This design was run with modified .lib files in place of the original ASAP7 PDK's. Gate delays, capacitances and power were changed (see the excerpt below), so these are not the results of the original ASAP7. The PDK's .lef, .gds and wire RC files are unchanged.

==> src/rtl/instruction_prefetch_queue_pkg.sv <==
// Shared defaults and decode field indices for the instruction prefetch queue.
// Optional zero-cycle fetch-to-IR bypass is enabled by defining IPQ_BYPASS_EN.
package instruction_prefetch_queue_pkg;

  localparam int WIDTH_DEF   = 16;
  localparam int FIELD_W_DEF = 4;
  localparam int DEPTH_DEF   = 4;
  localparam int NFIELD_DEF  = WIDTH_DEF / FIELD_W_DEF;

  // Field k of the IR is irFields[k*FIELD_W +: FIELD_W]; the opcode is the top field.
  localparam int FLD_OPCODE = NFIELD_DEF - 1;
  localparam int FLD_2      = 2;
  localparam int FLD_1      = 1;
  localparam int FLD_0      = 0;

endpackage

==> src/rtl/instruction_prefetch_queue_if.sv <==
// Fetch/decode bus of the instruction prefetch queue: memory push side,
// IR pop/flush control and the decoded IR fields.
interface instruction_prefetch_queue_if
  import instruction_prefetch_queue_pkg::*;
#(
  parameter int WIDTH = WIDTH_DEF,
  parameter int DEPTH = DEPTH_DEF
) ();
  localparam int CW = $clog2(DEPTH + 1);

  logic [WIDTH-1:0] memData;
  logic             memValid;
  logic             memReady;
  logic             IRWrite;
  logic             flush;
  logic [WIDTH-1:0] irFields;
  logic             irValid;
  logic [CW-1:0]    count;

  modport master (
    output memData, memValid, IRWrite, flush,
    input  memReady, irFields, irValid, count
  );

  modport slave (
    input  memData, memValid, IRWrite, flush,
    output memReady, irFields, irValid, count
  );
endinterface

==> src/rtl/instruction_prefetch_queue_fifo.sv <==
// ipq_fifo: circular word store for the prefetch queue. count is exact;
// full/empty are derived from it. clear has priority over push and pop.
module ipq_fifo #(
  parameter int WIDTH = 16,
  parameter int DEPTH = 4
) (
  input  logic                       clk,
  input  logic                       reset,
  input  logic                       clear,
  input  logic                       push,
  input  logic                       pop,
  input  logic [WIDTH-1:0]           wdata,
  output logic [WIDTH-1:0]           rdata,
  output logic [$clog2(DEPTH+1)-1:0] count,
  output logic                       full,
  output logic                       empty
);
  localparam int PW = $clog2(DEPTH);
  localparam int CW = $clog2(DEPTH + 1);

  logic [WIDTH-1:0] mem [DEPTH];
  logic [PW-1:0]    wr_ptr;
  logic [PW-1:0]    rd_ptr;
  logic             do_push;
  logic             do_pop;

  assign full    = (count == CW'(DEPTH));
  assign empty   = (count == '0);
  assign do_push = push && !full && !clear;
  assign do_pop  = pop && !empty && !clear;
  assign rdata   = mem[rd_ptr];

  // DEPTH is a power of two, so the pointers wrap by natural overflow.
  always_ff @(posedge clk) begin
    if (reset || clear) begin
      wr_ptr <= '0;
      rd_ptr <= '0;
      count  <= '0;
    end else begin
      if (do_push) wr_ptr <= wr_ptr + PW'(1);
      if (do_pop)  rd_ptr <= rd_ptr + PW'(1);
      count <= count + CW'(do_push) - CW'(do_pop);
    end
  end

  always_ff @(posedge clk) begin
    if (do_push) mem[wr_ptr] <= wdata;
  end
endmodule

==> src/rtl/instruction_prefetch_queue.sv <==
// Instruction prefetch queue: FIFO of fetched words feeding the instruction
// register. Optional zero-cycle bypass of an empty queue under IPQ_BYPASS_EN.
module instruction_prefetch_queue
  import instruction_prefetch_queue_pkg::*;
#(
  parameter int WIDTH   = WIDTH_DEF,
  parameter int FIELD_W = FIELD_W_DEF,
  parameter int DEPTH   = DEPTH_DEF
) (
  input  logic                        clk,
  input  logic                        reset,
  instruction_prefetch_queue_if.slave bus
);
  localparam int NFIELD = WIDTH / FIELD_W;

  logic [WIDTH-1:0] head;
  logic             full;
  logic             empty;
  logic             bypass;
  logic             push;
  logic             pop;
  logic [WIDTH-1:0] ir_p1;
  logic             vld_p1;

`ifdef IPQ_BYPASS_EN
  assign bypass = empty && bus.memValid && bus.IRWrite && !bus.flush;
`else
  assign bypass = 1'b0;
`endif

  // A bypassed word goes straight to the IR and is never queued.
  assign push = bus.memValid && !bus.flush && !bypass;
  assign pop  = bus.IRWrite && !empty && !bus.flush;

  ipq_fifo #(
    .WIDTH (WIDTH),
    .DEPTH (DEPTH)
  ) u_fifo (
    .clk   (clk),
    .reset (reset),
    .clear (bus.flush),
    .push  (push),
    .pop   (pop),
    .wdata (bus.memData),
    .rdata (head),
    .count (bus.count),
    .full  (full),
    .empty (empty)
  );

  assign bus.memReady = !full;

  // Stage 1: instruction register; reset and flush both clear it.
  always_ff @(posedge clk) begin
    if (reset || bus.flush) begin
      ir_p1  <= '0;
      vld_p1 <= 1'b0;
    end else if (bypass) begin
      ir_p1  <= bus.memData;
      vld_p1 <= 1'b1;
    end else if (pop) begin
      ir_p1  <= head;
      vld_p1 <= 1'b1;
    end
  end

  for (genvar k = 0; k < NFIELD; k++) begin : g_field
    assign bus.irFields[k*FIELD_W +: FIELD_W] = ir_p1[k*FIELD_W +: FIELD_W];
  end
  assign bus.irValid = vld_p1;
endmodule
==> src/flat_wrapper.sv <==
// flat-port wrapper written by rule: the top's interface ports become plain ports
module instruction_prefetch_queue_flat import instruction_prefetch_queue_pkg::*;
#(
  parameter int WIDTH   = WIDTH_DEF,
  parameter int FIELD_W = FIELD_W_DEF,
  parameter int DEPTH   = DEPTH_DEF
)
  (clk, reset, bus_memData, bus_memValid, bus_IRWrite, bus_flush, bus_memReady, bus_irFields, bus_irValid, bus_count);
  instruction_prefetch_queue_if #(.WIDTH(WIDTH), .DEPTH(DEPTH)) bus_i ();
  input  logic clk;
  input  logic reset;
  input wire logic [$bits(bus_i.memData)-1:0] bus_memData;
  input wire logic [$bits(bus_i.memValid)-1:0] bus_memValid;
  input wire logic [$bits(bus_i.IRWrite)-1:0] bus_IRWrite;
  input wire logic [$bits(bus_i.flush)-1:0] bus_flush;
  output wire logic [$bits(bus_i.memReady)-1:0] bus_memReady;
  output wire logic [$bits(bus_i.irFields)-1:0] bus_irFields;
  output wire logic [$bits(bus_i.irValid)-1:0] bus_irValid;
  output wire logic [$bits(bus_i.count)-1:0] bus_count;
  assign bus_i.memData = bus_memData;
  assign bus_i.memValid = bus_memValid;
  assign bus_i.IRWrite = bus_IRWrite;
  assign bus_i.flush = bus_flush;
  assign bus_memReady = bus_i.memReady;
  assign bus_irFields = bus_i.irFields;
  assign bus_irValid = bus_i.irValid;
  assign bus_count = bus_i.count;
  instruction_prefetch_queue #(.WIDTH(WIDTH), .FIELD_W(FIELD_W), .DEPTH(DEPTH)) u_core (.clk(clk), .reset(reset), .bus(bus_i));
endmodule
==> config.mk <==
export PLATFORM = asap7
export DESIGN_NAME = instruction_prefetch_queue_flat
export DESIGN_NICKNAME = d
export VERILOG_FILES = /design/src/rtl/instruction_prefetch_queue_pkg.sv /design/src/rtl/instruction_prefetch_queue_if.sv /design/src/rtl/instruction_prefetch_queue_fifo.sv /design/src/rtl/instruction_prefetch_queue.sv /design/src/flat_wrapper.sv
export SDC_FILE = /design/constraint.sdc
export NUM_CORES = 1
export LEC_CHECK = 0
export ABC_AREA = 1
export BUFFER_PORTS_ARGS = -buffer_cell BUFx4_ASAP7_75t_R
export CAP_MARGIN = 20
export CORE_MARGIN = 1
export CORE_UTILIZATION = 60
export CORNER = WC
export DETAILED_ROUTE_END_ITERATION = 10
export PLACE_DENSITY = 0.82
export SYNTH_ARGS = -nofsm -noshare
export SYNTH_HDL_FRONTEND = slang
export SYNTH_HIERARCHICAL = 1
export SYNTH_MINIMUM_KEEP_SIZE = 0
export SYNTH_SLANG_ARGS = --single-unit
export WC_NLDM_LIB_FILES = /design/modified/asap7sc7p5t_AO_RVT_SS_nldm_211120.lib /design/modified/asap7sc7p5t_INVBUF_RVT_SS_nldm_220122.lib /design/modified/asap7sc7p5t_OA_RVT_SS_nldm_211120.lib /design/modified/asap7sc7p5t_SIMPLE_RVT_SS_nldm_211120.lib /design/modified/asap7sc7p5t_SEQ_RVT_SS_nldm_220123.lib
==> constraint.sdc <==
# times in ps, capacitances in fF
create_clock -name clk -period 409 [get_ports clk]
set_clock_uncertainty 15 [all_clocks]
set_input_delay 81.8 -clock clk [delete_from_list [all_inputs] [get_ports clk]]
set_output_delay 81.8 -clock clk [all_outputs]
set_load 1 [all_outputs]
==> asap7_excerpts/config.mk <==
# From asap7/config.mk (excerpt)
# The design's config.mk overrides what is set with ?=.
export DONT_USE_CELLS          = *x1p*_ASAP7* *xp*_ASAP7*
export DONT_USE_CELLS          += SDF* ICG*
export IO_PLACER_H             ?= M4
export IO_PLACER_V             ?= M5
export PLACE_DENSITY ?= 0.60
export MIN_ROUTING_LAYER       ?= M2
export MIN_CLK_ROUTING_LAYER   ?= M4
export MAX_ROUTING_LAYER       ?= M7
==> asap7_excerpts/tech.lef <==
# From asap7/lef/asap7_tech_1x_201209.lef (excerpt)
LAYER M1
  TYPE ROUTING ;
  DIRECTION VERTICAL ;
  PITCH 0.036 ;
  WIDTH 0.018 ;
END M1
LAYER M2
  TYPE ROUTING ;
  DIRECTION HORIZONTAL ;
  WIDTH 0.018 ;
  PITCH 0.045 0.036 ;
END M2
LAYER M3
  TYPE ROUTING ;
  DIRECTION VERTICAL ;
  PITCH 0.036 ;
  WIDTH 0.018 ;
END M3
LAYER M4
  TYPE ROUTING ;
  DIRECTION HORIZONTAL ;
  PITCH 0.048 ;
  WIDTH 0.024 ;
END M4
LAYER M5
  TYPE ROUTING ;
  DIRECTION VERTICAL ;
  PITCH 0.048 ;
  WIDTH 0.024 ;
END M5
LAYER M6
  TYPE ROUTING ;
  DIRECTION HORIZONTAL ;
  PITCH 0.064 ;
  WIDTH 0.032 ;
END M6
LAYER M7
  TYPE ROUTING ;
  DIRECTION VERTICAL ;
  PITCH 0.064 ;
  WIDTH 0.032 ;
  TYPE ROUTING ;
  DIRECTION VERTICAL ;
END M7
# From asap7/lef/asap7sc7p5t_28_R_1x_220121a.lef (excerpt)
SITE asap7sc7p5t
  CLASS CORE ;
  SIZE 0.054 BY 0.270 ;
END asap7sc7p5t
==> asap7_excerpts/setRC.tcl <==
# From asap7/setRC.tcl (excerpt)
# kohm/um and fF/um, for estimates until the routed wires are extracted.
set_layer_rc -layer M2 -resistance 4.62311E-02 -capacitance 1.84542E-01
set_layer_rc -layer M3 -resistance 3.63251E-02 -capacitance 1.53955E-01
set_layer_rc -layer M4 -resistance 2.03083E-02 -capacitance 1.89434E-01
set_layer_rc -layer M5 -resistance 1.93005E-02 -capacitance 1.71593E-01
set_layer_rc -layer M6 -resistance 1.18619E-02 -capacitance 1.76146E-01
set_layer_rc -layer M7 -resistance 1.25311E-02 -capacitance 1.47030E-01
set_wire_rc -signal -resistance 3.23151E-02 -capacitance 1.73323E-01
set_wire_rc -clock -resistance 5.13971E-02 -capacitance 1.44549E-01
==> asap7_excerpts/modified/cells.lib <==
/* modified .lib: these are not the original PDK's values */
/* Excerpt of the modified library that the flow read. Cells: for some kinds of gate, the type with
   the most total area after synthesis (run 1). It also covers part of the worst setup path after
   layout (run 1). Some of that path's arcs have their delay table, with only the index points near
   the path's slews and loads. The other tables are samples, cut to their first index points. Units
   and nominal conditions, the same in each file, are given once. Everything else is left out. */
/* /design/modified/asap7sc7p5t_AO_RVT_SS_nldm_211120.lib (modified) */
library (asap7sc7p5t_AO_RVT_SS_nldm_211120) {
  delay_model : table_lookup;
  capacitive_load_unit (1,ff);
  leakage_power_unit : "1pW";
  time_unit : "1ps";
  voltage_unit : "1V";
  nom_voltage : 0.63;
  lu_table_template (delay_template_7x7_x1) {
    variable_1 : input_net_transition;
    variable_2 : total_output_net_capacitance;
  }
  power_lut_template (power_template_7x7_x1) {
    variable_1 : input_transition_time;
    variable_2 : total_output_net_capacitance;
  }
  cell (AO21x1_ASAP7_75t_R) {
    area : 0.08748;
    leakage_power () {
      value : 1611.53;
    }
    pin (Y) {
      direction : output;
      function : "(A1 * A2) + (B)";
      timing () {
        related_pin : "A1";
        timing_sense : positive_unate;
        timing_type : combinational;
        cell_rise (delay_template_7x7_x1) {
          index_1 ("5, 10, 20");
          index_2 ("0.72, 1.44");
          values ( \
            "20.1149, 24.3952", \
            "21.1443, 25.4271", \
            "23.1352, 27.3901" \
          );
        }
      }
      internal_power () {
        related_pin : "B";
        when : "(!A1 * !A2)";
        rise_power (power_template_7x7_x1) {
          index_1 ("5, 10");
          index_2 ("0.72, 1.44, 2.88");
          values ( \
            "0.0999066, 0.103184, 0.105689", \
            "0.0970126, 0.100417, 0.103158" \
          );
        }
      }
    }
    pin (A1) {
      direction : input;
      capacitance : 0.488781;
      rise_capacitance : 0.488781;
      fall_capacitance : 0.481707;
    }
    pin (A2) {
      direction : input;
      capacitance : 0.501839;
      rise_capacitance : 0.501613;
      fall_capacitance : 0.501839;
    }
    pin (B) {
      direction : input;
      capacitance : 0.502684;
      rise_capacitance : 0.499074;
      fall_capacitance : 0.502684;
    }
  }
}
/* /design/modified/asap7sc7p5t_INVBUF_RVT_SS_nldm_220122.lib (modified) */
library (asap7sc7p5t_INVBUF_RVT_SS_nldm_211120) {
  lu_table_template (delay_template_7x7_x1) {
    variable_1 : input_net_transition;
    variable_2 : total_output_net_capacitance;
  }
  cell (BUFx3_ASAP7_75t_R) {
    area : 0.08748;
    pin (Y) {
      direction : output;
      function : "A";
      timing () {
        related_pin : "A";
        timing_sense : positive_unate;
        timing_type : combinational;
        cell_fall (delay_template_7x7_x1) {
          index_1 ("40, 80, 160");
          index_2 ("1.44, 2.88, 5.76");
          values ( \
            "35.1872, 38.3831, 43.7748", \
            "45.2522, 48.7546, 54.3823", \
            "58.4526, 62.2468, 68.4145" \
          );
        }
      }
    }
    pin (A) {
      direction : input;
      capacitance : 0.499551;
      rise_capacitance : 0.499508;
      fall_capacitance : 0.499551;
    }
  }
  cell (BUFx4_ASAP7_75t_R) {
    area : 0.10206;
    pin (Y) {
      direction : output;
      function : "A";
      timing () {
        related_pin : "A";
        timing_sense : positive_unate;
        timing_type : combinational;
        cell_rise (delay_template_7x7_x1) {
          index_1 ("20, 40");
          index_2 ("2.88, 5.76, 11.52");
          values ( \
            "36.9341, 42.6134, 52.3919", \
            "44.2313, 49.8755, 59.6498" \
          );
        }
      }
    }
    pin (A) {
      direction : input;
      capacitance : 0.434677;
      rise_capacitance : 0.434677;
      fall_capacitance : 0.43404;
    }
  }
  cell (BUFx6f_ASAP7_75t_R) {
    area : 0.1458;
    leakage_power () {
      value : 4752.48;
    }
    pin (Y) {
      direction : output;
      function : "A";
    }
    pin (A) {
      direction : input;
      capacitance : 0.951354;
      rise_capacitance : 0.951354;
      fall_capacitance : 0.950317;
    }
  }
  cell (INVx1_ASAP7_75t_R) {
    area : 0.04374;
    leakage_power () {
      value : 714.23;
    }
    pin (Y) {
      direction : output;
      function : "!A";
      timing () {
        related_pin : "A";
        timing_sense : negative_unate;
        timing_type : combinational;
        cell_rise (delay_template_7x7_x1) {
          index_1 ("20, 40");
          index_2 ("1.44, 2.88");
          values ( \
            "13.6196, 19.9346", \
            "18.2418, 25.0959" \
          );
        }
      }
    }
    pin (A) {
      direction : input;
      capacitance : 0.497739;
      rise_capacitance : 0.497739;
      fall_capacitance : 0.497176;
    }
  }
}
/* /design/modified/asap7sc7p5t_OA_RVT_SS_nldm_211120.lib (modified) */
library (asap7sc7p5t_OA_RVT_SS_nldm_211120) {
  lu_table_template (delay_template_7x7_x1) {
    variable_1 : input_net_transition;
    variable_2 : total_output_net_capacitance;
  }
  cell (OAI21x1_ASAP7_75t_R) {
    area : 0.11664;
    leakage_power () {
      value : 1164.62;
    }
    pin (Y) {
      direction : output;
      function : "(!A1 * !A2) + (!B)";
      timing () {
        related_pin : "A1";
        timing_sense : negative_unate;
        timing_type : combinational;
        cell_rise (delay_template_7x7_x1) {
          index_1 ("5, 10");
          index_2 ("0.72, 1.44");
          values ( \
            "11.9386, 15.6328", \
            "13.0531, 16.7298" \
          );
        }
      }
    }
    pin (A1) {
      direction : input;
      capacitance : 0.945981;
      rise_capacitance : 0.945981;
      fall_capacitance : 0.937002;
    }
    pin (A2) {
      direction : input;
      capacitance : 0.804418;
      rise_capacitance : 0.804418;
      fall_capacitance : 0.802699;
    }
    pin (B) {
      direction : input;
      capacitance : 1.07416;
      rise_capacitance : 1.07331;
      fall_capacitance : 1.07416;
    }
  }
}
/* /design/modified/asap7sc7p5t_SIMPLE_RVT_SS_nldm_211120.lib (modified) */
library (asap7sc7p5t_SIMPLE_RVT_SS_nldm_211120) {
  lu_table_template (delay_template_7x7_x1) {
    variable_1 : input_net_transition;
    variable_2 : total_output_net_capacitance;
  }
  power_lut_template (power_template_7x7_x1) {
    variable_1 : input_transition_time;
    variable_2 : total_output_net_capacitance;
  }
  cell (AND2x2_ASAP7_75t_R) {
    area : 0.08748;
    leakage_power () {
      value : 2258.46;
    }
    pin (Y) {
      direction : output;
      function : "(A * B)";
      timing () {
        related_pin : "A";
        timing_sense : positive_unate;
        timing_type : combinational;
        cell_rise (delay_template_7x7_x1) {
          index_1 ("5, 10");
          index_2 ("1.44, 2.88, 5.76");
          values ( \
            "28.6149, 34.3525, 44.4582", \
            "30.0569, 35.7917, 45.9044" \
          );
        }
      }
    }
    pin (A) {
      direction : input;
      capacitance : 0.317722;
      rise_capacitance : 0.317722;
      fall_capacitance : 0.310379;
    }
    pin (B) {
      direction : input;
      capacitance : 0.348175;
      rise_capacitance : 0.34782;
      fall_capacitance : 0.348175;
    }
  }
  cell (FAx1_ASAP7_75t_R) {
    area : 0.20412;
    leakage_power () {
      value : 2471.7;
    }
    pin (CON) {
      direction : output;
      function : "(!A * !B) + (!A * !CI) + (!B * !CI)";
      timing () {
        related_pin : "A";
        timing_sense : negative_unate;
        timing_type : combinational;
        cell_rise (delay_template_7x7_x1) {
          index_1 ("5, 10, 20");
          index_2 ("0.72, 1.44, 2.88");
          values ( \
            "18.5754, 24.5179, 36.303", \
            "19.6605, 25.6211, 37.4344", \
            "21.5771, 27.5589, 39.3612" \
          );
        }
      }
    }
    pin (SN) {
      direction : output;
      function : "(A * B * !CI) + (A * !B * CI) + (!A * B * CI) + (!A * !B * !CI)";
    }
    pin (A) {
      direction : input;
      capacitance : 1.54691;
      rise_capacitance : 1.54691;
      fall_capacitance : 1.54387;
    }
    pin (B) {
      direction : input;
      capacitance : 1.69259;
      rise_capacitance : 1.69165;
      fall_capacitance : 1.69259;
    }
    pin (CI) {
      direction : input;
      capacitance : 1.28441;
      rise_capacitance : 1.28018;
      fall_capacitance : 1.28441;
    }
  }
  cell (NAND2x1_ASAP7_75t_R) {
    area : 0.08748;
    leakage_power () {
      value : 1132.09;
    }
    pin (Y) {
      direction : output;
      function : "(!A) + (!B)";
      timing () {
        related_pin : "A";
        timing_sense : negative_unate;
        timing_type : combinational;
        cell_rise (delay_template_7x7_x1) {
          index_1 ("5, 10");
          index_2 ("0.72, 1.44");
          values ( \
            "8.15195, 10.7368", \
            "9.04738, 11.6544" \
          );
        }
      }
      internal_power () {
        related_pin : "B";
        rise_power (power_template_7x7_x1) {
          index_1 ("5, 10");
          index_2 ("0.72, 1.44, 2.88");
          values ( \
            "0.246186, 0.253886, 0.259488", \
            "0.236075, 0.245717, 0.252395" \
          );
        }
      }
    }
    pin (A) {
      direction : input;
      capacitance : 0.850907;
      rise_capacitance : 0.850907;
      fall_capacitance : 0.821026;
    }
    pin (B) {
      direction : input;
      capacitance : 0.850488;
      rise_capacitance : 0.850404;
      fall_capacitance : 0.850488;
    }
  }
  cell (NOR2x1_ASAP7_75t_R) {
    area : 0.08748;
    leakage_power () {
      value : 1284.9;
    }
    pin (Y) {
      direction : output;
      function : "(!A * !B)";
      timing () {
        related_pin : "A";
        timing_sense : negative_unate;
        timing_type : combinational;
        cell_rise (delay_template_7x7_x1) {
          index_1 ("5, 10");
          index_2 ("0.72, 1.44, 2.88");
          values ( \
            "8.08793, 10.785, 16.1202", \
            "9.03454, 11.7516, 17.1088" \
          );
        }
      }
    }
    pin (A) {
      direction : input;
      capacitance : 0.817978;
      rise_capacitance : 0.79439;
      fall_capacitance : 0.817978;
    }
    pin (B) {
      direction : input;
      capacitance : 0.831419;
      rise_capacitance : 0.831419;
      fall_capacitance : 0.82992;
    }
  }
  cell (XNOR2x2_ASAP7_75t_R) {
    area : 0.16038;
    leakage_power () {
      value : 3476.76;
    }
    pin (Y) {
      direction : output;
      function : "(A * B) + (!A * !B)";
      timing () {
        related_pin : "A";
        timing_sense : positive_unate;
        timing_type : combinational;
        when : "B";
        cell_rise (delay_template_7x7_x1) {
          index_1 ("5, 10");
          index_2 ("1.44, 2.88");
          values ( \
            "22.2359, 26.3395", \
            "23.1587, 27.2638" \
          );
        }
      }
    }
    pin (A) {
      direction : input;
      capacitance : 0.80295;
      rise_capacitance : 0.802226;
      fall_capacitance : 0.80295;
    }
    pin (B) {
      direction : input;
      capacitance : 0.764324;
      rise_capacitance : 0.764324;
      fall_capacitance : 0.688547;
    }
  }
}
/* /design/modified/asap7sc7p5t_SEQ_RVT_SS_nldm_220123.lib (modified) */
library (asap7sc7p5t_SEQ_RVT_SS_nldm_220123) {
  lu_table_template (delay_template_7x7) {
    variable_1 : input_net_transition;
    variable_2 : total_output_net_capacitance;
  }
  power_lut_template (passive_power_template_7x1) {
    variable_1 : input_transition_time;
  }
  cell (DFFHQNx1_ASAP7_75t_R) {
    area : 0.2916;
    leakage_power () {
      value : 2676;
    }
    pin (QN) {
      direction : output;
      function : "IQN";
      timing () {
        related_pin : "CLK";
        timing_sense : non_unate;
        timing_type : rising_edge;
        cell_fall (delay_template_7x7) {
          index_1 ("40, 80");
          index_2 ("1.44, 2.88, 5.76");
          values ( \
            "88.6114, 101.565, 120.431", \
            "99.1356, 112.084, 130.947" \
          );
        }
      }
    }
    pin (CLK) {
      direction : input;
      capacitance : 0.410907;
      rise_capacitance : 0.410842;
      fall_capacitance : 0.410907;
      internal_power () {
        when : "(!D * !QN)";
        fall_power (passive_power_template_7x1) {
          index_1 ("5, 10");
          values ( \
            "0.383607, 0.381819" \
          );
        }
      }
    }
    pin (D) {
      direction : input;
      capacitance : 0.482748;
      rise_capacitance : 0.482748;
      fall_capacitance : 0.477164;
    }
    ff (IQN,IQNN) {
      clocked_on : "CLK";
      next_state : "!D";
    }
  }
}
# results with the modified .lib
======== After elaboration in Yosys (flattened, before gate mapping) ========
Memories as Yosys holds them, arrays and structs flattened. A register that Yosys moved wholly into a read port is not among the register bits.
Cells that the tools add are included.
cells by class
  $add $sub $neg .......................... 4
  multipliers ............................. 0
  div/mod/pow operators ................... 0
  $lt $le $gt $ge ......................... 0
  eq/ne operators ......................... 1
  shift-type cells ........................ 0
  multiplexer cells ....................... 2
  bitwise gates (word level) .............. 0
  reductions and logical operators ........ 12
operators by type and width
  cell                                          count
  logical AND 1 bit                             7
  adder 2 x 1 -> 2 bit (second input constant)  2
  adder 3 x 1 -> 3 bit                          1
  equality test 3 bit (second input constant)   1
  zero test 1 bit                               3
  zero test 3 bit                               1
  subtractor 3 x 1 -> 3 bit                     1
  two-way mux 1 bit                             2
  logical OR 1 bit                              1
storage, ports and cells
  flip-flop bits (word level) ............. 8
  bits in latches ......................... 0
  memory bits (writable) .................. 64
  bits in read-only memories .............. 0
  input port bits ......................... 21
  word-level logic and storage cells ...... 24
  memories ................................ 1
memory list
  name               words  bits a word  rd ports  clocked after Yosys merged registers in  wr ports  line                                   text
  u_core.u_fifo.mem  4      16           1         1                                        1         instruction_prefetch_queue_fifo.sv:21  logic [WIDTH-1:0] mem [DEPTH];

======== Logic depth before layout (Yosys ltp) ========
Gate-level depths: netlist (run 1).
  depth in word-level cells ............... 7
  mapped depth ............................ 16
  mapped depth without buffers ............ 14

======== Modules after synthesis ========
The synthesis (run 1) kept the hierarchy.
by module, submodules not included
  module                      instances  cells an instance  area an instance (µm²)  sequential area each (µm²)
  ipq_fifo                    1          406                50.986                  21.287
  instruction_prefetch_queue  1          112                13.516                  4.957

======== Worst setup path before layout (run 1) ========
No wires, ideal clock.
  kind .................................... flip-flop to flip-flop
  start ................................... register u_core.u_fifo.count[2]
  end ..................................... register u_core.u_fifo.count[1]
  arrival ................................. 354.5 ps
  slack ................................... 11.7 ps
  stages on the path, launching flop included .. 15
  path buffers ............................ 1
  clock period less this slack ............ 397.3 ps
  cells stage by stage .................... DFFHQNx1 INVx1 NOR2x1 NOR2x2 NAND2x2 BUFx12f INVx1 NAND2x1 INVx1 NAND2x1 NAND2x1 AOI21x1 INVx1 FAx1 AND2x2
between the ends
  cells in the longest elaborated chain, start to end .. 7
  elaborated cells on any way between the ends .. 12
  classes of those cells .................. add/sub: 2; eq/ne: 1; reduce/logical: 9
RTL lines
  element                          line                                   text
  start: declaration               instruction_prefetch_queue_fifo.sv:14  output logic [$clog2(DEPTH+1)-1:0] count,
  start signal: assignment         instruction_prefetch_queue_fifo.sv:42  count <= count + CW'(do_push) - CW'(do_pop);
  zero test 3 bit                  instruction_prefetch_queue_fifo.sv:28  assign empty = (count == '0);
  via u_core.empty                 instruction_prefetch_queue.sv:18       logic empty;
  zero test 1 bit                  instruction_prefetch_queue.sv:33       assign pop = bus.IRWrite && !empty && !bus.flush;
  logical AND 1 bit (2 in series)  instruction_prefetch_queue.sv:33
  via u_core.pop                   instruction_prefetch_queue.sv:21       logic pop;
  logical AND 1 bit (2 in series)  instruction_prefetch_queue_fifo.sv:30  assign do_pop = pop && !empty && !clear;
  subtractor 3 x 1 -> 3 bit        instruction_prefetch_queue_fifo.sv:42
The timed path passes the listed nets, and every way through them passes these cells.
A chain may end at the register's enable or synchronous reset.

======== Worst setup path in the final report (run 1) ========
  start ................................... register u_core.u_fifo.count[1]
  end ..................................... output bus_count[1]
RTL lines
  element           line                text
  end: declaration  flat_wrapper.sv:19  output wire logic [$bits(bus_i.count)-1:0] bus_count;
No word-level cell between the ends.

======== Use of the excerpt's cells after synthesis (run 1) ========
cells by type
  cell              count  area (µm²)
  DFFHQNx1          90     26.244
  NAND2x1           122    10.673
  AO21x1            65     5.686
  OAI21x1           32     3.732
  INVx1             81     3.543
  NOR2x1            31     2.712
  BUFx6f            10     1.458
  BUFx3             4      0.350
  FAx1              1      0.204
  AND2x2            2      0.175
  XNOR2x2           1      0.160
  other types (10)  79     9.564
  all cells         518    64.502

======== Slew, load and delay along the final worst setup path (run 1) ========
Loads are pin plus wire capacitance. Wire resistance can move a delay away from a plain table lookup.
start of the path
  kind .................................... flip-flop to output port
  launch clock arrival .................... 88.4 ps
arcs
  cell      timing arc  edges         input wire delay (ps)  input transition (ps)  fanout  load capacitance (fF)  cell delay (ps)  output arrival (ps)
  DFFHQNx1  CLK to QN   rise to fall  0.0                    52.3                   2       2.47                   101.1            189.5
  BUFx3     A to Y      fall to fall  0.1                    51.0                   4       3.71                   42.6             232.3
  INVx1     A to Y      fall to rise  0.3                    20.3                   2       2.22                   17.0             249.6
  BUFx4     A to Y      rise to rise  0.1                    25.4                   1       1.10                   35.4             285.2
at the end point
  arrival ................................. 285.2 ps
  data required time ...................... 312.2 ps
  slack ................................... 27.0 ps

# results with the modified .lib
==> results.py, run 1 <==
metrics = {
    "timing": {
        "rsz0062_at_grt": "no",
        "fmax_ghz": 2.62,
        "fin_setup_tns_ps": 0,
        "hold_slack_ps": 15.1,
        "tightest_slew_ps": 232,
        "hold_viol_final": 0,
        "fin_crit_sh": 0.934,
        "timing.slew.headroom": 0.276,
        "finalSetupViolCount": 0,
        "drv_slew": 0,
        "fin_ws_ps": 27.0,
        "min_period_ps": 382,
    },
    "logic_synthesis": {
        "ys_ff_latch": 90,
        "synth_cells": 518,
        "synth_xor_area_frac": 0.00249,
        "yosys.area_share.simple": 0.268,
        "ys_types": 21,
        "synth_top_area_frac": 0.407,
        "avgSynthCellArea_um2": 0.125,
        "syn_nets": 540,
        "synth-seq-area-share": 0.407,
        "ys_top_cells_by_area": "DFFHQNx1 41%, NAND2x1 17%, AO21x1 8.8%",
        "ys_warn_count": 34,
        "synth_top_area_cell": "DFFHQNx1",
        "synth_fa_ha_area_frac": 0.00316,
        "synth_compound_area_frac": 0.210,
        "async_flop_share": 0,
        "synth_area_um2": 64.5,
        "synth_comb_area_leader": "simple AND/OR/NAND/NOR gates",
        "synth_ff_type": "DFFHQNx1",
    },
    "power_and_ir_drop": {
        "peakVddDrop_mv": 2.78,
        "power.density_mw_per_mm2": 5410,
        "leakagePower_nw": 843,
        "power.total_mw": 0.384,
    },
    "worst_setup_path": {
        "crit_chain": "BUFx3 > INVx1 > BUFx4",
        "cp.arrival_ps": 285,
        "rrSetupSlack_ps": 71,
        "rr_worst_depth": 13,
        "cp_max_fo": 4,
        "crit_family": "flip-flops",
        "cp.required_ps": 312,
        "setup.worst_path.start": "u_core/u_fifo/count[1]",
        "reg2reg_to": "u_core/u_fifo/count[1]",
        "cp-end-kind": "primary output",
        "critPathSlowestCell": "DFFHQNx1",
        "critical_path_class": "reg2out",
        "critPathBufInv": 3,
        "slowest_delay_ps": 101,
        "r2r_start": "u_core/u_fifo/count[1]",
        "worstSetupStartpointType": "register",
    },
    "clock_network": {
        "clk_latency_ps": 90,
        "clockRootBuffer": "BUFx2",
        "cts_max_level": 3,
        "clkTransAtPathRegs_ps": 52,
        "postCtsSetupBuffers": 0,
        "clock_sinks": 90,
        "cts_tree": "done",
        "cts_made_buffers": 9,
        "cts_buffer_depth": 2,
    },
    "detailed_routing": {
        "drc": 0,
        "routed_wl_um": 952,
        "vias_per_cell": 6.08,
        "drt_iter0_drc": 90,
        "drtPass1Iterations": 4,
        "wire_per_inst_um": 1.47,
        "ant_nets": 0,
        "vias": 3944,
    },
    "hold_path": {
        "worstHoldEndpoint": "u_core/u_fifo/count[0]",
        "hp-start": "bus_flush",
        "hold_path_depth": 4,
        "hp-class": "in2reg",
    },
    "floorplan": {
        "io_pins": 42,
        "rows": 38,
        "start_util": 0.610,
        "chipHeight_um": 12.4,
        "dieArea_um2": 153,
        "core-area_um2": 106,
        "dieWidth_um": 12.4,
    },
    "final_layout": {
        "final_common_cell": "NAND2x1",
        "nNetsFinal": 590,
        "area_growth_syn_to_layout_pct": 10.1,
        "fillCellCount": 566,
        "drive_above_1_share": 0.243,
        "final_cell_mix": "122 x NAND2x1, 90 x DFFHQNx1, 81 x INVx1",
        "diodes": 0,
    },
    "placed_design": {
        "routabilityCongestion": 0.523,
        "dpl_worst_slack_ps": 65.1,
        "numPortBuffers": 41,
        "dp_hpwl_um": 642,
    },
    "global_routing": {
        "grt_max_degree": 34,
        "grt_overflow_total": 0,
        "grt_util_all_layers": 0.0822,
        "grt_pass1_vias": 3762,
        "grt_pass1_wl_um": 1630,
    },
    "run": {
        "cap_violations": 0,
    },
    "run_status": {
        "status": "complete, no violations",
    },
}
-- sequential cells by signal (all words and copies together), names as in the netlist, named ones only --
register	flops
u_core/bus.irFields	16
u_core/bus.irValid	1
u_core/u_fifo/count	3
u_core/u_fifo/mem	64
u_core/u_fifo/rd_ptr	2
u_core/u_fifo/wr_ptr	2
-- routing by layer --
metal	track usage	wire length (µm)	share of wire
M2	0.187	395	0.41
M7	0	0	0
M4	0.0187	75	0.079
M3	0.163	453	0.48
M6	0	0	0
M5	0.0327	28	0.029
-- worst register-to-register path: stages (launching register included) --
cell and delay [ps]:
DFFHQNx1 100, NAND2x2 13, NOR2x1 20, NOR2x2 12, NAND2x2 7, INVx1 7
NAND2x1 11, INVx1 9, NAND2x1 22, NAND2x1 15, AOI21x1 19, INVx1 13
FAx1 28, AND2x2 31
-- metrics by stage --
stage | cells | cell area [µm²] | utilization
after floorplan | 518 | 64.5 | -
after global placement | 616 | 68.3 | 0.645
after detailed placement | 616 | 68.3 | 0.645
after CTS | 637 | 70.1 | 0.663
after global routing | 649 | 71.0 | 0.671
final | 649 | 71.0 | 0.671
-- how the worst max path moves through the flow --
stage	to	slack (ps)	depth (start not counted)
final	bus_count[1]	27	3
after global routing	bus_count[1]	8	3
after CTS	bus_count[1]	20	3
after detailed placement	u_core/u_fifo/count[1]	65	11
after global placement	u_core/u_fifo/count[1]	68	11
after floorplan	u_core/u_fifo/count[1]	12	14
-- cell type report --
class / count / area, µm² / area share
Inverter: 82 / 3.60 / 0.0507
Multi-Input combinational cell: 319 / 31.2 / 0.440
Sequential cell: 90 / 26.2 / 0.370
Clock inverter: 1 / 0.0729 / 0.00103
Tap cell: 76 / 2.22 / 0.0312
Clock buffer: 15 / 1.37 / 0.0193
Timing Repair Buffer: 66 / 6.24 / 0.0879
-- logic make-up after synthesis --
family	Yosys count
fa+ha+maj	1
simple gates	180
compound gates	137
flops	90
xor+xnor	1
buf+inv	109
-- Yosys cell counts, drive strengths merged, types with 2 or more instances --
cell,count
DFFHQN,90
AOI21,5
OA21,35
INV,82
AND2,2
BUF,27
NOR3,2
AO21,65
NAND2,127
NAND3,5
NOR2,44
OAI21,32
-- report_power, final --
part	switching [mW]	leakage, nW	internal [mW]
combinational	0.0289	601	0.0407
sequential	0.00578	223	0.189
clock	0.0593	18.5	0.0598
-- what timing repair did --
action / CTS / global route
resized for setup: 0 / 0
endpoints found under the hold margin: 8 / 45
hold buffers: 5 / 12
(Power assumes the default switching activity.)
==> run 2: changes to the inputs <==
MAX_ROUTING_LAYER = M5   (was default)
# results with the modified .lib
==> run 2 against run 1 <==
Effect of this change:
- setup slack got worse by 1.1 ps
- hold slack got worse by 2.8 ps
- maximum frequency fell by 0.28%
- final area did not move
- power rose by 0.33%
- sequential share of layout area did not move
- global-route usage rose by 2.5 points
- via count fell by 0.56%
- wire length rose by 1.3%
- sequential power barely moved
- critical endpoint unchanged
- highest routed layer unchanged
==> results.py, run 2 (synthesis results as in run 1) <==
metrics = {
    "clock_network": {
        "postCtsSetupBuffers": 0,
        "cts_buffer_depth": 2,
        "cts_made_buffers": 9,
        "clk_latency_ps": 91,
        "cts_max_level": 3,
        "cts_resized": 0,
        "clockRootBuffer": "BUFx2",
        "clkTransAtPathRegs_ps": 55,
        "clock_sinks": 90,
        "cts_tree": "done",
        "ctsHoldBuffers": 1,
    },
    "power_and_ir_drop": {
        "peakVddDrop_mv": 2.37,
        "p_int_mw": 0.290,
        "p_seq_frac": 0.506,
        "swShare": 0.247,
        "power_frac_clock": 0.312,
        "power_frac_comb": 0.183,
        "leakagePower_nw": 843,
        "p_switching_mw": 0.0952,
        "power.density_mw_per_mm2": 5430,
    },
    "worst_setup_path": {
        "cp-end-kind": "primary output",
        "worstSetupStartpointType": "register",
        "cp.required_ps": 312,
        "cp.arrival_ps": 286,
        "critical_path_class": "reg2out",
        "cp_max_fo": 4,
    },
    "final_layout": {
        "nNetsFinal": 590,
        "fin_util": 0.671,
        "largest_register_ffs": 64,
        "final_common_cell": "NAND2x1",
        "area_growth_syn_to_layout_pct": 10.1,
        "drive_above_1_share": 0.243,
        "regMostFlops": "u_core/u_fifo/mem",
        "diodes": 0,
        "final_area_um2": 71.0,
        "final_cell_mix": "122 x NAND2x1, 90 x DFFHQNx1, 81 x INVx1",
    },
    "floorplan": {
        "core-area_um2": 106,
        "start_util": 0.610,
        "rows": 38,
        "io_pins": 42,
        "dieWidth_um": 12.4,
        "dieArea_um2": 153,
        "chipHeight_um": 12.4,
    },
    "timing": {
        "min_period_ps": 383,
        "fin_crit_sh": 0.937,
        "fin_setup_tns_ps": 0,
        "fin_ws_ps": 25.9,
        "fmax_ghz": 2.61,
        "hold_viol_final": 0,
        "tightest_slew_ps": 232,
        "rsz0062_at_grt": "no",
        "drv_slew": 0,
        "finalSetupViolCount": 0,
        "timing.slew.headroom": 0.276,
    },
    "global_routing": {
        "grt_overflow_total": 0,
        "grt_pass1_wl_um": 1650,
        "grt_pass1_vias": 3727,
        "grt_util_all_layers": 0.107,
        "grt_max_degree": 34,
    },
    "placed_design": {
        "dp_hpwl_um": 643,
        "dpl_worst_slack_ps": 57.5,
        "place_area_um2": 68.3,
        "routabilityCongestion": 0.555,
        "numPortBuffers": 41,
    },
    "detailed_routing": {
        "ant_nets": 0,
        "drtPass1Iterations": 2,
        "vias_per_cell": 6.04,
        "vias": 3922,
        "routed_wl_um": 964,
        "drt_iter0_drc": 91,
        "wire_per_inst_um": 1.49,
        "drc": 0,
    },
    "run": {
        "cap_violations": 0,
    },
    "run_status": {
        "status": "complete, no violations",
    },
    "hold_path": {
        "hp-class": "in2reg",
    },
}
## run 2: worst max-delay path: stages (launching register included)
cell,delay (ps)
DFFHQNx1,101
BUFx3,42
INVx1,17
BUFx4,35
## run 2: final timing paths
| check | slack [ps] | depth (start not counted) | endpoint | startpoint |
|---|---|---|---|---|
| worst min register to register | 56 | 1 | u_core/bus.irValid | u_core/bus.irValid |
| worst max-delay path | 26 | 3 | bus_count[1] | u_core/u_fifo/count[1] |
| worst max register to register | 64 | 13 | u_core/u_fifo/count[1] | u_core/u_fifo/count[1] |
| worst min-delay path | 12 | 4 | u_core/u_fifo/count[0] | bus_flush |
## run 2: area by class of cell
type                            instances  area, µm²
Tap cell                               76       2.22
Clock buffer                           15       1.37
Sequential cell                        90       26.2
Clock inverter                          1     0.0729
Multi-Input combinational cell        319       31.2
Timing Repair Buffer                   66       6.24
Inverter                               82       3.60
Fill cell                             579       34.8
## run 2: stage by stage
| step | hold WS, ps | std cells | power, mW |
|---|---|---|---|
| after floorplan | 54.7 | 518 | 0.259 |
| after global placement | 56.4 | 616 | 0.269 |
| after detailed placement | 57.9 | 616 | 0.270 |
| after CTS | 0.00966 | 633 | 0.384 |
| after global routing | 4.60 | 649 | 0.398 |
| final | 12.3 | 649 | 0.386 |
## run 2: power groups by stage
stage	Combinational (mW)	Sequential, mW	Clock [mW]
6_report	0.0704	0.195	0.120
5_1_grt	0.0738	0.196	0.128
4_1_cts	0.0677	0.195	0.121
3_5_place_dp	0.0673	0.203	0
3_3_place_gp	0.0664	0.202	0
2_1_floorplan	0.0572	0.202	0
## run 2: per-layer routing
metal,global-route usage,vias to the layer above,routed length [µm]
M7,-,-,0
M4,0.0224,27,76
M3,0.163,177,456
M5,0.0250,0,22
M2,0.193,2028,408
M6,-,0,0
M1,-,1690,-
==> run 3: changes to the inputs <==
PLACE_DENSITY = default   (was 0.82)
PLACE_DENSITY_LB_ADDON = 0.1   (was default)
# results with the modified .lib
==> run 3 against run 2 <==
Effect of this change:
- sequential cell count stayed put
- first-iteration DRC count fell by 60%
- clock-buffer cell count is 2 lower
- power grew 2.9%
- non-clock buffer count up 3
- via count decreased by 0.18%
- wire length is 0.93% higher
- maximum frequency down 0.27%
- clock power grew 8%
- sequential power is essentially flat
==> results.py, run 3 (synthesis results as in run 1) <==
metrics = {
    "final_layout": {
        "drive_above_1_share": 0.247,
        "regMostFlops": "u_core/u_fifo/mem",
        "final_area_um2": 71.5,
        "final_cell_mix": "122 x NAND2x1, 90 x DFFHQNx1, 81 x INVx1",
        "nNetsFinal": 593,
        "instances_no_fill": 652,
        "largest_register_ffs": 64,
        "fin_util": 0.676,
        "final_common_cell": "NAND2x1",
        "area_growth_syn_to_layout_pct": 10.9,
        "diodes": 0,
    },
    "worst_setup_path": {
        "cp.required_ps": 312,
        "critical_path_class": "reg2out",
        "cp-end-kind": "primary output",
        "cp_max_fo": 4,
        "cp.arrival_ps": 287,
        "worstSetupStartpointType": "register",
    },
    "global_routing": {
        "grt_max_degree": 34,
        "grt_overflow_total": 0,
        "grt_pass1_wl_um": 1660,
        "grt_use_m2": 0.196,
        "grt_util_all_layers": 0.109,
        "m4_usage": 0.0192,
        "grt_pass1_vias": 3834,
        "use_m3": 0.164,
        "grt.busiest_layer": "M2",
    },
    "placed_design": {
        "dp_hpwl_um": 674,
        "routabilityCongestion": 0.581,
        "place_area_um2": 68.7,
        "placed_cells": 619,
        "dpl_worst_slack_ps": 60.4,
        "numPortBuffers": 41,
    },
    "floorplan": {
        "io_pins": 42,
        "dieWidth_um": 12.4,
        "chipHeight_um": 12.4,
        "rows": 38,
        "start_util": 0.610,
        "dieArea_um2": 153,
        "core-area_um2": 106,
    },
    "clock_network": {
        "clk_latency_ps": 91,
        "clock_sinks": 90,
        "cts_max_level": 3,
        "clkTransAtPathRegs_ps": 59,
        "cts_made_buffers": 9,
        "cts_resized": 0,
        "cts_tree": "done",
        "clockRootBuffer": "BUFx2",
        "ctsHoldBuffers": 15,
        "cts_buffer_depth": 2,
        "postCtsSetupBuffers": 0,
    },
    "timing": {
        "timing.slew.headroom": 0.274,
        "fin_setup_tns_ps": 0,
        "rsz0062_at_grt": "no",
        "min_period_ps": 384,
        "fin_ws_ps": 24.8,
        "tightest_slew_ps": 232,
        "fin_crit_sh": 0.939,
        "drv_slew": 0,
        "finalSetupViolCount": 0,
        "fmax_ghz": 2.60,
        "hold_viol_final": 0,
        "hold_slack_ps": 10.2,
    },
    "power_and_ir_drop": {
        "peakVddDrop_mv": 2.27,
        "leakagePower_nw": 855,
        "swShare": 0.250,
        "p_int_mw": 0.297,
        "p_seq_frac": 0.492,
        "power_frac_comb": 0.180,
        "power.density_mw_per_mm2": 5550,
        "p_switching_mw": 0.0992,
        "power.total_mw": 0.397,
        "power_frac_clock": 0.329,
    },
    "detailed_routing": {
        "ant_nets": 0,
        "vias": 3915,
        "wire_per_inst_um": 1.49,
        "drt_iter0_drc": 36,
        "vias_per_cell": 6.00,
        "dr_wl_m3_um": 460,
        "drc": 0,
        "routed_wl_um": 973,
        "drtPass1Iterations": 3,
        "wl_m4_um": 54,
        "wl_m2_um": 432,
    },
    "run_status": {
        "status": "complete, no violations",
    },
    "hold_path": {
        "hp-class": "in2reg",
    },
    "run": {
        "cap_violations": 0,
    },
}
-- run 3: cell type report --
| cell class | instances | area [µm²] |
|---|---|---|
| Clock buffer | 13 | 1.37 |
| Clock inverter | 3 | 0.233 |
| Fill cell | 581 | 34.3 |
| Inverter | 82 | 3.60 |
| Multi-Input combinational cell | 319 | 31.2 |
| Sequential cell | 90 | 26.2 |
| Tap cell | 76 | 2.22 |
| Timing Repair Buffer | 69 | 6.62 |
-- run 3: worst paths after layout --
check	slack, ps	to	startpoint	depth (start not counted)
worst max register to register	70	u_core/u_fifo/count[1]	u_core/u_fifo/count[0]	13
worst min register to register	55	u_core/bus.irValid	u_core/bus.irValid	1
worst max-delay path	25	bus_count[1]	u_core/u_fifo/count[1]	3
worst min-delay path	10	u_core/u_fifo/count[0]	bus_flush	4
-- run 3: worst max-delay path, stage by stage, from the launching register on --
cell	delay (ps)
DFFHQNx1	102
BUFx3	42
INVx1	16
BUFx4	35
-- run 3: layer usage --
| layer | up-vias | share of wire |
|---|---|---|
| M1 | 1696 | - |
| M2 | 2073 | 0.44 |
| M3 | 119 | 0.47 |
| M4 | 27 | 0.055 |
| M5 | 0 | 0.027 |
| M6 | 0 | 0 |
| M7 | - | 0 |
-- run 3: power groups by stage --
stage               logic, mW  registers, mW  clock network [mW]
global route           0.0747          0.196               0.138
detailed placement     0.0682          0.202                   0
CTS                    0.0709          0.195               0.132
global placement       0.0674          0.202                   0
floorplan              0.0572          0.202                   0
finish                 0.0712          0.195               0.130
